<file path="config.mk">
export PLATFORM = asap7
export DESIGN_NAME = ctrl_pipe_gen
export DESIGN_NICKNAME = d
export VERILOG_FILES = /design/src/rtl/ctrl_pipe_gen.sv
export SDC_FILE = /design/constraint.sdc
export NUM_CORES = 1
export LEC_CHECK = 0
export BUFFER_PORTS_ARGS = -buffer_cell BUFx2_ASAP7_75t_R
export CELL_PAD_IN_SITES_DETAIL_PLACEMENT = 1
export CELL_PAD_IN_SITES_GLOBAL_PLACEMENT = 1
export CORE_MARGIN = 1
export CORE_UTILIZATION = 32
export CORNER = TC
export DETAILED_ROUTE_END_ITERATION = 7
export GPL_ROUTABILITY_DRIVEN = 0
export PLACE_DENSITY = 0.54
export REMOVE_ABC_BUFFERS = 1
export SYNTH_ARGS = -nofsm -noshare
export SYNTH_HDL_FRONTEND = slang
export SYNTH_SLANG_ARGS = --single-unit
</file>
<file path="constraint.sdc">
# times in ps, capacitances in fF
create_clock -name clock -period 700 [get_ports clock]
set_input_delay 35 -clock clock [delete_from_list [all_inputs] [get_ports clock]]
set_output_delay 35 -clock clock [all_outputs]
set_load 2 [all_outputs]
</file>
<file path="src/rtl/ctrl_pipe_gen.sv">
// ctrl_pipe_gen -- parametrised accumulator CPU core with a req/ack memory port.
//
// Ports:
//   clock, reset      : rising-edge clock; asynchronous active-high reset
//   mem_addr/mem_we   : transaction address and direction (1 = store)
//   mem_wdata         : store data (acc), valid while mem_req && mem_we
//   mem_rdata         : load/fetch data, instruction is mem_rdata[7:0]
//   mem_req/mem_ack   : a transaction completes on the edge where both are high
//   acc_out           : current accumulator
//   halted, fault     : high while in HALT / FAULT (left only through reset)
//
// Memory-side outputs are registered, so reset clears them at once and the
// first fetch request is raised on the first edge after reset is released.
// A request is always dropped for at least one cycle after it completes.
module ctrl_pipe_gen #(
    parameter int               WIDTH    = 8,
    parameter int               ADDR_W   = 8,
    parameter logic [WIDTH-1:0] RESET_PC = '0
) (
    input  logic              clock,
    input  logic              reset,
    output logic [ADDR_W-1:0] mem_addr,
    output logic [WIDTH-1:0]  mem_wdata,
    input  logic [WIDTH-1:0]  mem_rdata,
    output logic              mem_req,
    output logic              mem_we,
    input  logic              mem_ack,
    output logic [WIDTH-1:0]  acc_out,
    output logic              halted,
    output logic              fault
);
    localparam int               CNT_W = $clog2(WIDTH);
    localparam logic [CNT_W-1:0] LAST  = CNT_W'(WIDTH - 1);
    localparam logic [WIDTH-1:0] WMOD  = WIDTH'(WIDTH);

    typedef enum logic [2:0] {S_FETCH, S_EXEC, S_MEM, S_MUL, S_HALT, S_FAULT} state_t;

    state_t            state, state_n;
    logic [WIDTH-1:0]  acc, acc_n;
    logic [WIDTH-1:0]  regs   [0:7];
    logic [WIDTH-1:0]  regs_n [0:7];
    logic [7:0]        ins, ins_n;
    logic [WIDTH-1:0]  mcand, mcand_n, mplier, mplier_n, part, part_n;
    logic [CNT_W-1:0]  cnt, cnt_n;
    logic              req_n, we_n;
    logic [ADDR_W-1:0] addr_n;
    logic [WIDTH-1:0]  wdata_n;

    // instruction fields and operands
    logic [3:0]        op;
    logic              x;
    logic [2:0]        rs;
    logic [WIDTH-1:0]  rval, off, shamt;

    assign op      = ins[7:4];
    assign x       = ins[3];
    assign rs      = ins[2:0];
    assign rval    = regs[rs];
    assign off     = {{(WIDTH-4){ins[3]}}, ins[3:0]};
    assign shamt   = rval % WMOD;
    assign acc_out = acc;
    assign halted  = (state == S_HALT);
    assign fault   = (state == S_FAULT);

    always_comb begin
        state_n  = state;
        acc_n    = acc;
        regs_n   = regs;
        ins_n    = ins;
        mcand_n  = mcand;
        mplier_n = mplier;
        part_n   = part;
        cnt_n    = cnt;
        req_n    = mem_req;
        we_n     = mem_we;
        addr_n   = mem_addr;
        wdata_n  = mem_wdata;
        case (state)
            S_FETCH: begin
                if (mem_req && mem_ack) begin
                    ins_n     = mem_rdata[7:0];
                    regs_n[7] = regs[7] + 1'b1;
                    req_n     = 1'b0;
                    state_n   = S_EXEC;
                end else if (!mem_req) begin
                    // entered from reset or after a data transaction
                    req_n  = 1'b1;
                    we_n   = 1'b0;
                    addr_n = regs[7][ADDR_W-1:0];
                end
            end
            S_EXEC: begin
                state_n = S_FETCH;
                case (op)
                    4'b0000: acc_n = x ? acc - rval : acc + rval;
                    4'b0001: acc_n = x ? acc | rval : acc & rval;
                    4'b0010: acc_n = x ? acc >> shamt : acc << shamt;
                    4'b0011: acc_n = x ? acc ^ rval : ~acc;
                    4'b1100: acc_n = {acc[WIDTH-1:4], ins[3:0]};
                    4'b1101: begin
                        if (x) regs_n[rs] = acc;
                        else   acc_n      = rval;
                    end
                    4'b0100: regs_n[7] = regs[7] + off;
                    4'b0101: if (acc == '0)       regs_n[7] = regs[7] + off;
                    4'b0110: if (!acc[WIDTH-1])   regs_n[7] = regs[7] + off;
                    4'b1110: state_n = S_MEM;
                    4'b1000: begin
                        state_n  = S_MUL;
                        mcand_n  = acc;
                        mplier_n = rval;
                        part_n   = '0;
                        cnt_n    = '0;
                    end
                    4'b1111: ;
                    4'b1010: state_n = S_HALT;
                    default: state_n = S_FAULT;
                endcase
                // raise the next request here so plain instructions take 2 cycles;
                // regs_n[7] already reflects any jump or taken branch
                if (state_n == S_FETCH) begin
                    req_n  = 1'b1;
                    we_n   = 1'b0;
                    addr_n = regs_n[7][ADDR_W-1:0];
                end else if (state_n == S_MEM) begin
                    req_n   = 1'b1;
                    we_n    = x;
                    addr_n  = rval[ADDR_W-1:0];
                    wdata_n = acc;
                end
            end
            S_MEM: begin
                if (mem_req && mem_ack) begin
                    if (!mem_we) acc_n = mem_rdata;
                    req_n   = 1'b0;
                    we_n    = 1'b0;
                    state_n = S_FETCH;
                end
            end
            S_MUL: begin
                // one multiplier bit per cycle; acc only changes on the last step
                part_n   = part + (mplier[0] ? mcand : '0);
                mcand_n  = mcand << 1;
                mplier_n = mplier >> 1;
                cnt_n    = cnt + 1'b1;
                if (cnt == LAST) begin
                    acc_n   = part_n;
                    state_n = S_FETCH;
                    req_n   = 1'b1;
                    we_n    = 1'b0;
                    addr_n  = regs[7][ADDR_W-1:0];
                end
            end
            default: ;  // HALT / FAULT absorb, req already low
        endcase
    end

    always_ff @(posedge clock or posedge reset) begin
        if (reset) begin
            state     <= S_FETCH;
            acc       <= '0;
            ins       <= '0;
            mcand     <= '0;
            mplier    <= '0;
            part      <= '0;
            cnt       <= '0;
            mem_req   <= 1'b0;
            mem_we    <= 1'b0;
            mem_addr  <= '0;
            mem_wdata <= '0;
            for (int i = 0; i < 7; i++) regs[i] <= WIDTH'(i);
            regs[7]   <= RESET_PC;
        end else begin
            state     <= state_n;
            acc       <= acc_n;
            ins       <= ins_n;
            mcand     <= mcand_n;
            mplier    <= mplier_n;
            part      <= part_n;
            cnt       <= cnt_n;
            mem_req   <= req_n;
            mem_we    <= we_n;
            mem_addr  <= addr_n;
            mem_wdata <= wdata_n;
            regs      <= regs_n;
        end
    end
endmodule

</file>
======== Yosys cells after proc, flatten, opt, wreduce, memory -nomap -nowiden ========
Cells that the tools add are included.
word-level totals
  bits in latches ......................... 0
  ROM bits ................................ 0
  output and inout port bits .............. 28
  memories kept ........................... 0
  bits of input ports ..................... 11
  memory bits (writable) .................. 0
  flip-flop bits (word level) ............. 128
cells by class
  shifts and indexed selects .............. 2
  order comparisons ....................... 2
  bitwise gates (word level) .............. 6
  mux-type cells .......................... 55
  reductions and logical operators ........ 23
  divide/modulo/power cells ............... 0
  equality and inequality tests ........... 31
  $mul .................................... 0
  $add $sub $neg .......................... 6
operator list
  kind                                                 number
  2-to-1 mux 8 bit                                     24
  bitwise mux 64 bit                                   1
  one-hot mux 8 bit (2 select lines)                   4
  one-hot mux 8 bit (3 select lines)                   2
  one-hot mux 8 bit (6 select lines)                   1
  one-hot mux 8 bit (4 select lines)                   1
  adder 8 bit                                          3
  binary-select mux 8 bit (select 3 bit)               1
  demux 8 bit (select 3 bit)                           1
  equality test 4 bit, second input constant           6
  one-hot mux 3 bit (4 select lines)                   2
  2-to-1 mux 3 bit                                     5
  != test 2 bit, second input constant                 7
  equality test 4 x 3 -> 1 bit, second input constant  3
  AND reduction 6 bit                                  2
  2-to-1 mux 1 bit                                     10
  OR reduction 10 bit                                  1
  equality test 3 x 2 -> 1 bit, second input constant  3
  equality test 3 bit, second input constant           3
  adder 8 x 1 -> 8 bit, second input constant          1
  AND 8 bit                                            1
  equality test 4 x 2 -> 1 bit, second input constant  2
  logical NOT 8 bit                                    1
  NOT 8 bit                                            1
  other kinds (29)                                     39

======== Longest topological paths before layout ========
Gate-level depths: netlist (run 1).
  depth after elaboration ................. 10
  depth in mapped cells ................... 19

======== Least setup slack after synthesis (run 1) ========
Ideal clock, no wire load.
  kind .................................... register to register
  start point ............................. reg ins[2]
  end point ............................... reg acc[7], in the netlist acc_out[7]
  stages on the path, launching flop included .. 15
  clock period less this slack ............ 565.7 ps
  setup time .............................. 19.0 ps
  path buffers ............................ 2
  arrival time ............................ 546.7 ps
  setup slack ............................. 134.3 ps
  cell sequence ........................... DFFASRHQNx1 BUFx3 OA211x2 OR3x1 NAND2x1 BUFx2 XNOR2x2 FAx1 INVx1 FAx1 MAJx2 OA211x2 AND2x2 AO211x2 AO21x1
on the way
  longest elaborated chain between the ends .. 8
ends and longest elaborated chain
  what                                                     line  text
  from (decl)                                              42    logic [7:0] ins, ins_n;
  from (signal assigned)                                   176   ins <= ins_n;
  NOT 3 -> 4 bit (not written as such) (*)                 58    assign rval = regs[rs];
  binary-select mux 8 bit (select 3 bit) (*)               58
  2-to-1 mux 8 bit (not written as such) (*) (2 in a row)  58
  adder 8 bit (tied with other cells)                      95    4'b0000: acc_n = x ? acc - rval : acc + rval;
  2-to-1 mux 8 bit (on tied branches)                      n/a
  one-hot mux 8 bit (6 select lines) (*)                   94    case (op)
  one-hot mux 8 bit (3 select lines) (*)                   78    case (state)
  to (signal assigned)                                     175   acc <= acc_n;
  to (decl)                                                39    logic [WIDTH-1:0] acc, acc_n;
Every way passes the cells marked *; elsewhere a longest branch is shown, timed or not. The select of a mux whose other input is x is not followed.
A chain may end at the register's enable or synchronous reset.

======== Worst setup path after layout (run 1) ========
Ends and elaborated chain as after synthesis.

==> metrics.yaml, run 1 <==
status:
  status: "finished clean"
floorplan:
  die_w_um: 22.72
  dieArea_sq_um: 516.1
  dieHeight_um: 22.72
  core_sq_um: 424.4
  io_pins: 39
  rows: 76
  start_util_pct: 32.37
yosys:
  syn_inst: 1036
  yosysTopAreaCell: "DFFASRHQNx1"
  synth.most_common_cell: "NAND2x1"
  synth_commonest_cells: "138 x NAND2x1, 128 x DFFASRHQNx1, 108 x OA21x2"
  netlist_area_sq_um: 137.4
  synth_ff_type: "DFFASRHQNx1"
  synth_warnings: 1
  async_flop_share_pct: 100.0
  yosysTopAreaCellShare_pct: 35.33
  ys_ff_latch: 128
  synth_area_leaders: "DFFASRHQNx1 35%, NAND2x1 8.8%, OA21x2 8.0%"
  avgSynthCellArea_sq_um: 0.1326
  ys_types: 42
  ys_seq_area_share_pct: 35.33
sta:
  finalCriticalPeriod_ps: 606.6
  relSlewSlack_pct: 32.72
  drv_slew: 0
  grt_setup_unrepaired: "false"
  setup_violations: 0
  tns_ps: 0
  timing_hold_violations_final: 0
  tightest_slew_ps: 215.3
  fin_crit_sh_pct: 86.66
  timing.hold.ws_ps: 11.31
  fmax_mhz: 1649
  skew_ps: 14.95
hold_path:
  hold_start: "mem_rdata[3]"
  hold_class: "in2reg"
grt:
  busiest_layer: "M2"
  grtUsagem4_pct: 2.118
  grt_pass1_wl_mm: 5.857
  overflow: 0
  grt.total_usage_pct: 9.605
  use_m2_pct: 23.27
  first_global_vias: 9420
  use_m3_pct: 19.19
  grt_max_degree: 63
critical_path:
  critical_path_class: "reg2reg"
  cp.required_ps: 769
  cp-startpoint: "ins[2]"
  r2r-start: "ins[2]"
  worst_setup_path_end_kind: "flip-flop"
  path_max_fanout: 15
  cp.arrival_ps: 675
  startpoint_type: "flip-flop"
cts:
  cts_max_path_buffers: 2
  cts.reportedPaths.clkPinSlew_ps: 16
  cts.sinks: 128
  insertion_delay_ps: 99
  cts_inserted_buffers: 17
  cts_resized: 0
  htree_levels: 4
  cts_tree: "done"
  cts.hold.buffers_added: 26
  cts_setup_buffers: 0
  root_buffer: "BUFx4"
placement:
  portBuffers: 38
  placed_area_sq_um: 145.6
  hpwlAfterDp_mm: 2.853
detailed_routing:
  routed_wirelength_mm: 4.004
  drt-vias-per-instance: 7.800
  dr.first_iter.drc_count: 234
  drtAntennaViolNets: 0
  wire_per_inst_um: 2.962
  firstDrtPassIters: 4
  vias: 10550
  drc: 0
pwr:
  powerDensity_nw_per_um2: 12490
  p_leak_uw: 0.1109
  finalPower_uw: 1909
  worst_ir_drop_vdd_uv: 3123
finish:
  nNetsFinal: 1209
  syn_to_final_growth_pct: 11.27
  antenna_cells: 0
  final_util_pct: 36.01
  fin_area_sq_um: 152.8
  drive_gt1_share_pct: 34.83
  num-fill-cells: 2505
run:
  cap_violations: 0
## final cells by class
| cell class | count | area [sq um] | share of cell area, % |
|---|---|---|---|
| Multi-Input combinational cell | 724 | 77.96 | 51.01 |
| Sequential cell | 128 | 48.52 | 31.75 |
| Timing Repair Buffer | 83 | 6.371 | 4.169 |
| Tie cell | 128 | 5.599 | 3.663 |
| Inverter | 107 | 4.724 | 3.091 |
| Clock buffer | 24 | 4.709 | 3.081 |
| Tap cell | 152 | 4.432 | 2.900 |
| Clock inverter | 6 | 0.5249 | 0.3434 |
## critical path, cell delays in order, from the launching register on
cell and delay, ps:
DFFASRHQNx1 55, BUFx3 33, INVx1 49, OA211x2 62, OR3x1 53, NAND2x1 28, XNOR2x2 43, FAx1 39
INVx1 30, FAx1 42, MAJx2 44, OA211x2 32, AND2x2 21, AO211x2 26, AO21x1 18
## metrics by stage
step	cells	setup WS (ps)
floorplan	1087	-74.05
detailed placement	1295	111.2
CTS	1351	104.2
global placement	1295	117.2
global route	1352	75.07
finish	1352	93.41
## layout by cell type (no fill, tap or decap), types with 5 or more instances in the layout
cell	netlist	layout
OA22x2	6	6
OR2x2	21	21
AO21x1	80	80
AO211x2	5	5
OAI21x1	12	12
AOI211x1	9	9
OA222x2	15	15
INVx1	107	106
BUFx2	64	65
AO221x1	11	11
OA211x2	49	49
OR3x1	36	36
AO32x1	15	15
OA21x2	108	108
XNOR2x2	33	33
AOI21x1	18	18
TIEHIx1	1	128
AO222x2	5	5
OR4x1	7	7
FAx1	9	9
NOR2x1	27	27
AND3x1	29	29
OAI22x1	9	9
MAJx2	8	8
DFFASRHQNx1	128	128
BUFx3	6	17
NAND2x1	138	138
AND2x2	46	46
AND4x1	9	9
BUFx10	0	20
## logic make-up after synthesis
family | share of synthesized area [%]
xor gates and xnor gates | 4.341
DFF | 35.33
adders and majority gates | 2.102
AOI/OAI and AO/OA | 29.69
buffers and inverters | 7.887
other | 0.03184
and+or+nand+nor | 20.62
## routing by layer
| layer | vias up | routed length [um] | share of wire, % |
|---|---|---|---|
| M5 | 0 | 72 | 1.8 |
| M6 | 0 | 0 | 0 |
| M3 | 456 | 1965 | 49 |
| M7 | - | 0 | 0 |
| M2 | 6269 | 1737 | 43 |
| M4 | 65 | 229 | 5.7 |
| M1 | 3756 | - | - |
## sequential cells by signal (all words and copies together) (netlist names)
name	cells
mem_we	1
mem_wdata	8
state	3
regs	64
cnt	3
acc_out	8
ins	8
mem_req	1
mcand	8
part	8
mplier	8
mem_addr	8
## where the power goes
part	internal, uW	switching (uW)	leakage (uW)
Sequential	295	101	0.0197
Combinational	619	657	0.0835
Clock	142	95.2	0.00759
## worst paths after layout
kind                                    to  slack, ps  cells after the start
worst max-delay path            acc_out[7]         93                     14
worst min-delay path            acc_out[3]         11                      5
min in group asynchronous         regs[62]         17                      5
worst min register to register     part[7]         61                      1
max in group asynchronous         regs[16]        520                      6
worst max register to register  acc_out[7]         93                     14
Note: power is estimated with default switching activity, not from simulation.
==> run 2: changes to the inputs <==
Settings changed: CTS_BUF_LIST set to BUFx16f_ASAP7_75t_R, GPL_TIMING_DRIVEN set to 0, SKIP_CTS_REPAIR_TIMING set to 1.
==> run 2 against run 1 <==
Wire length is 2.3% lower. Sequential share of layout area down 0.13 points. Critical path depth is the same. Fmax decreased by 6.4%. Combinational power about the same. Cell count is 1.6% lower. Utilization rose by 0.14 points.
==> metrics.yaml, run 2 (synthesis results as in run 1) <==
sta:
  fmax_mhz: 1543  # -6.4%
  timing_hold_violations_final: 0  # unchanged
  timing.hold.ws_ps: 3.305  # -8.002 ps
  fin_ws_ps: 51.88  # -41.53 ps
  relSlewSlack_pct: 10.10  # -23 points
  drv_slew: 0  # unchanged
  tns_ps: 0  # unchanged
  finalCriticalPeriod_ps: 648.1  # +41.53 ps
  setup_violations: 0  # unchanged
  skew_ps: 7.793  # -7.158 ps
  grt_setup_unrepaired: "false"
  tightest_slew_ps: 287.7  # +72.38 ps
  fin_crit_sh_pct: 92.59  # +5.9 points
pwr:
  worst_ir_drop_vdd_uv: 3004  # -3.8%
  p_leak_uw: 0.1131  # +2.0%
  finalPower_uw: 1954  # +2.4%
  powerDensity_nw_per_um2: 12740  # +1.9%
cts:
  cts.sinks: 128  # unchanged
  cts_inserted_buffers: 17  # unchanged
  insertion_delay_ps: 64  # -35 ps
  root_buffer: "BUFx16f"
  htree_levels: 4  # unchanged
  cts.reportedPaths.clkPinSlew_ps: 11  # -4 ps
  cts_tree: "done"
  cts_max_path_buffers: 2  # unchanged
detailed_routing:
  vias: 10480  # -0.63%
  wl_m4_um: 201  # -12%
  firstDrtPassIters: 4  # unchanged
  wl_m2_mm: 1.743  # +0.35%
  dr.first_iter.drc_count: 288  # +23%
  drtAntennaViolNets: 0  # unchanged
  routed_wirelength_mm: 3.913  # -2.3%
  dr_wl_m3_mm: 1.903  # -3.2%
  drt-vias-per-instance: 7.874  # +0.94%
  drc: 0  # unchanged
  wire_per_inst_um: 2.940  # -0.73%
floorplan:
  start_util_pct: 32.37  # unchanged
  dieHeight_um: 22.72  # unchanged
  rows: 76  # unchanged
  die_w_um: 22.72  # unchanged
  core_sq_um: 424.4  # unchanged
  dieArea_sq_um: 516.1  # unchanged
  io_pins: 39  # unchanged
critical_path:
  cp.arrival_ps: 689  # +14 ps
  worst_setup_path_end_kind: "flip-flop"
  critical_path_class: "reg2reg"
  startpoint_type: "flip-flop"
  cp.required_ps: 741  # -28 ps
  path_max_fanout: 16  # +1
placement:
  hpwlAfterDp_mm: 2.696  # -5.5%
  portBuffers: 38  # unchanged
  post-place-ws_ps: -64.10  # -175.3 ps
  placed_area_sq_um: 145.6  # about the same
run:
  cap_violations: 0  # unchanged
hold_path:
  hold_class: "in2async"
grt:
  grt_pass1_wl_mm: 5.715  # -2.4%
  grt_max_degree: 56  # -11%
  overflow: 0  # unchanged
  first_global_vias: 9272  # -1.6%
  grt.total_usage_pct: 9.332  # -0.27 points
finish:
  fin_area_sq_um: 153.5  # +0.40%
  nNetsFinal: 1188  # -1.7%
  layout_common_cells: "137 x NAND2x1, 128 x DFFASRHQNx1, 128 x TIEHIx1, 108 x OA21x2, 107 x INVx1"
  syn_to_final_growth_pct: 11.72
  largest_reg_flops: 64  # unchanged
  antenna_cells: 0  # unchanged
  drive_gt1_share_pct: 33.67  # -1.2 points
  top_register: "regs"
  final_common_cell: "NAND2x1"
status:
  status: "finished clean"
## run 2: cell types whose count changed in the layout (fill, tap and decap cells not counted), moves of 2 or more
cell | before | now
INVx4 | 4 | 1
INVx2 | 0 | 9
BUFx3 | 17 | 8
BUFx6f | 1 | 4
BUFx2 | 65 | 46
BUFx10 | 20 | 2
BUFx8 | 3 | 0
BUFx24 | 0 | 2
BUFx16f | 0 | 17
## run 2: layout make-up
type | instances | area, sq um
clock buffers | 17 | 5.453
clock inverters | 13 | 0.7582
fillers | 2498 | 270.9
inverters | 107 | 4.753
multi-input cells | 724 | 78.02
flip-flops and latches | 128 | 48.52
well taps | 152 | 4.432
tie cells | 128 | 5.599
repair buffers | 62 | 5.919
## run 2: power breakdown
part | switching (uW) | internal, uW | leakage [uW]
sequential | 133 | 296 | 0.0197
clock | 103 | 170 | 0.00936
combinational | 625 | 627 | 0.0840
## run 2: path summary, 6_finish.rpt
path	start	endpoint	slack, ps	depth (start not counted)
max reg2reg	ins[1]	acc_out[6]	52	14
max in group asynchronous	reset	part[5]	550	5
min	reset	regs[59]	3	3
max	ins[1]	acc_out[6]	52	14
min reg2reg	part[7]	part[7]	60	1
min in group clock	mem_rdata[1]	ins[1]	5	2
## run 2: metal layers
layer	global-route usage [%]	vias to the layer above	share of wire, %
M5	1.947	0	1.6
M7	0	-	0
M3	18.41	377	49
M4	2.248	54	5.1
M2	22.97	6336	45
M6	0	0	0
M1	-	3713	-
## run 2: through the flow
stage	util, %	instances
floorplan	-	1087
global route	36.16	1331
CTS	35.77	1313
detailed placement	34.30	1283
global placement	33.92	1277
finish	36.16	1331
## run 2: critical path, stage by stage, from the launching register on
cell	delay (ps)
DFFASRHQNx1	112
INVx1	82
OR3x1	77
NAND2x2	23
BUFx6f	27
XNOR2x2	28
FAx1	30
INVx1	32
AOI211x1	15
OR3x1	39
OA221x2	33
OA22x2	27
OR5x1	52
NAND3x1	16
AO21x2	23
==> run 3: changes to the inputs <==
Clock period 700 ps to 600 ps, I/O delays scaled along.
==> run 3 against run 2 <==
Via count increased by 1.3%. Wire length increased by 1.1%. Total power increased by 20%. Count of clock-buffer cells in the layout unchanged. Global-route usage unchanged. Hold slack improved by 9.6 ps. Clock skew decreased by 0.37 ps. Combinational power increased by 22%. Critical endpoint is now acc_out[2].
==> metrics.yaml, run 3 (synthesis results as in run 1) <==
critical_path:
  cp.arrival_ps: 637  # -52 ps
  critical_path_class: "reg2reg"
  reg2reg_slack_ps: 18  # -34 ps
  path_max_fanout: 9  # -7
  startpoint_type: "flip-flop"
  cp.required_ps: 655  # -86 ps
  worst_setup_path_end_kind: "flip-flop"
finish:
  syn_to_final_growth_pct: 13.61
  layout_common_cells: "137 x NAND2x1, 128 x DFFASRHQNx1, 128 x TIEHIx1, 108 x OA21x2, 105 x INVx1"
  nNetsFinal: 1211  # +1.9%
  top_register: "regs"
  largest_reg_flops: 64  # unchanged
  final_common_cell: "NAND2x1"
  antenna_cells: 0  # unchanged
  drive_gt1_share_pct: 35.27  # +1.6 points
detailed_routing:
  wl_m2_mm: 1.736  # -0.40%
  drc: 0  # unchanged
  firstDrtPassIters: 4  # unchanged
  wl_m4_um: 229  # +14%
  vias: 10620  # +1.3%
  routed_wirelength_mm: 3.955  # +1.1%
  wire_per_inst_um: 2.921  # -0.64%
  drtAntennaViolNets: 0  # unchanged
  dr.first_iter.drc_count: 278  # -3.5%
  drt-vias-per-instance: 7.843  # -0.39%
  dr_wl_m3_mm: 1.925  # +1.2%
pwr:
  worst_ir_drop_vdd_uv: 3541  # +18%
  powerDensity_nw_per_um2: 14990  # +18%
  finalPower_uw: 2339  # +20%
  p_leak_uw: 0.1164  # +2.9%
placement:
  hpwlAfterDp_mm: 2.696  # unchanged
  portBuffers: 38  # unchanged
grt:
  grt_max_degree: 56  # unchanged
  overflow: 0  # unchanged
  grt_pass1_wl_mm: 5.715  # unchanged
  grt.total_usage_pct: 9.332  # unchanged
  first_global_vias: 9272  # unchanged
sta:
  timing_hold_violations_final: 0  # unchanged
  relSlewSlack_pct: 31.46  # +21 points
  fmax_mhz: 1718  # +11%
  grt_setup_unrepaired: "false"
  timing.hold.ws_ps: 12.94  # +9.636 ps
  skew_ps: 7.424  # -0.3689 ps
  setup_violations: 0  # unchanged
  drv_slew: 0  # unchanged
  tightest_slew_ps: 219.3  # -68.35 ps
  fin_crit_sh_pct: 96.99  # +4.4 points
  finalCriticalPeriod_ps: 581.9  # -66.18 ps
floorplan:
  dieHeight_um: 22.72  # unchanged
  rows: 76  # unchanged
  core_sq_um: 424.4  # unchanged
  die_w_um: 22.72  # unchanged
  dieArea_sq_um: 516.1  # unchanged
  start_util_pct: 32.37  # unchanged
  io_pins: 39  # unchanged
cts:
  cts_tree: "done"
  cts.sinks: 128  # unchanged
  cts.reportedPaths.clkPinSlew_ps: 11  # about the same
  cts_inserted_buffers: 17  # unchanged
  root_buffer: "BUFx16f"
  cts_max_path_buffers: 2  # unchanged
  insertion_delay_ps: 64  # about the same
  htree_levels: 4  # unchanged
status:
  status: "finished clean"
run:
  cap_violations: 0  # unchanged
hold_path:
  hold_class: "in2reg"
-- run 3: changes by cell type in the layout (fill, tap and decap cells not counted), sizes merged --
cell | previous run | this run
AO211 | 5 | 6
BUF | 79 | 101
-- run 3: per-layer routing --
layer | vias to the layer above | part of all wire [%] | global-route usage, %
M7 | - | 0 | 0
M6 | 0 | 0 | 0
M5 | 0 | 1.6 | 1.947
M4 | 52 | 5.8 | 2.248
M3 | 412 | 49 | 18.41
M2 | 6393 | 44 | 22.97
M1 | 3762 | - | -
-- run 3: final timing paths --
kind / endpoint / depth (start not counted) / start
max in group asynchronous: part[5] / 6 / reset
worst max-delay path: acc_out[2] / 17 / ins[0]
worst min-delay path: ins[4] / 3 / mem_rdata[4]
worst min register to register: part[7] / 1 / part[7]
worst max register to register: acc_out[2] / 17 / ins[0]
min in group asynchronous: regs[59] / 4 / reset
-- run 3: through the flow --
step	util (%)	TNS (ps)	setup slack (ps)	cell area (sq um)	cells
floorplan	-	-1239	-174.0	136.8	1087
global placement	33.92	-5329	-321.8	144.0	1277
detailed placement	34.30	-1077	-164.1	145.6	1283
CTS	35.77	-1113	-168.5	151.8	1313
global route	36.77	0	2.447	156.1	1354
finish	36.77	0	18.06	156.1	1354
-- run 3: report_power, final --
group / total (uW) / leakage [uW] / switching (uW) / internal [uW]
clock network: 318 / 0.00936 / 120 / 198
logic: 1530 / 0.0873 / 753 / 775
registers: 493 / 0.0197 / 147 / 345
-- run 3: layout make-up --
class | count | area (sq um)
fillers | 2521 | 268.3
flip-flops and latches | 128 | 48.52
repair buffers | 84 | 8.223
well taps | 152 | 4.432
multi-input cells | 725 | 78.28
clock buffers | 17 | 5.453
inverters | 107 | 4.782
clock inverters | 13 | 0.7582
tie cells | 128 | 5.599
-- run 3: critical path, stage by stage (launching register included) --
cell	delay, ps
DFFASRHQNx1	72
BUFx10	33
BUFx12f	19
BUFx12f	18
NAND2x1	9
OA211x2	36
OR3x2	48
BUFx6f	27
AO211x2	33
NAND2x1	16
XNOR2x2	43
INVx1	14
FAx1	54
INVx1	19
AO221x1	32
AO21x1	25
AO222x2	42
OA21x2	25
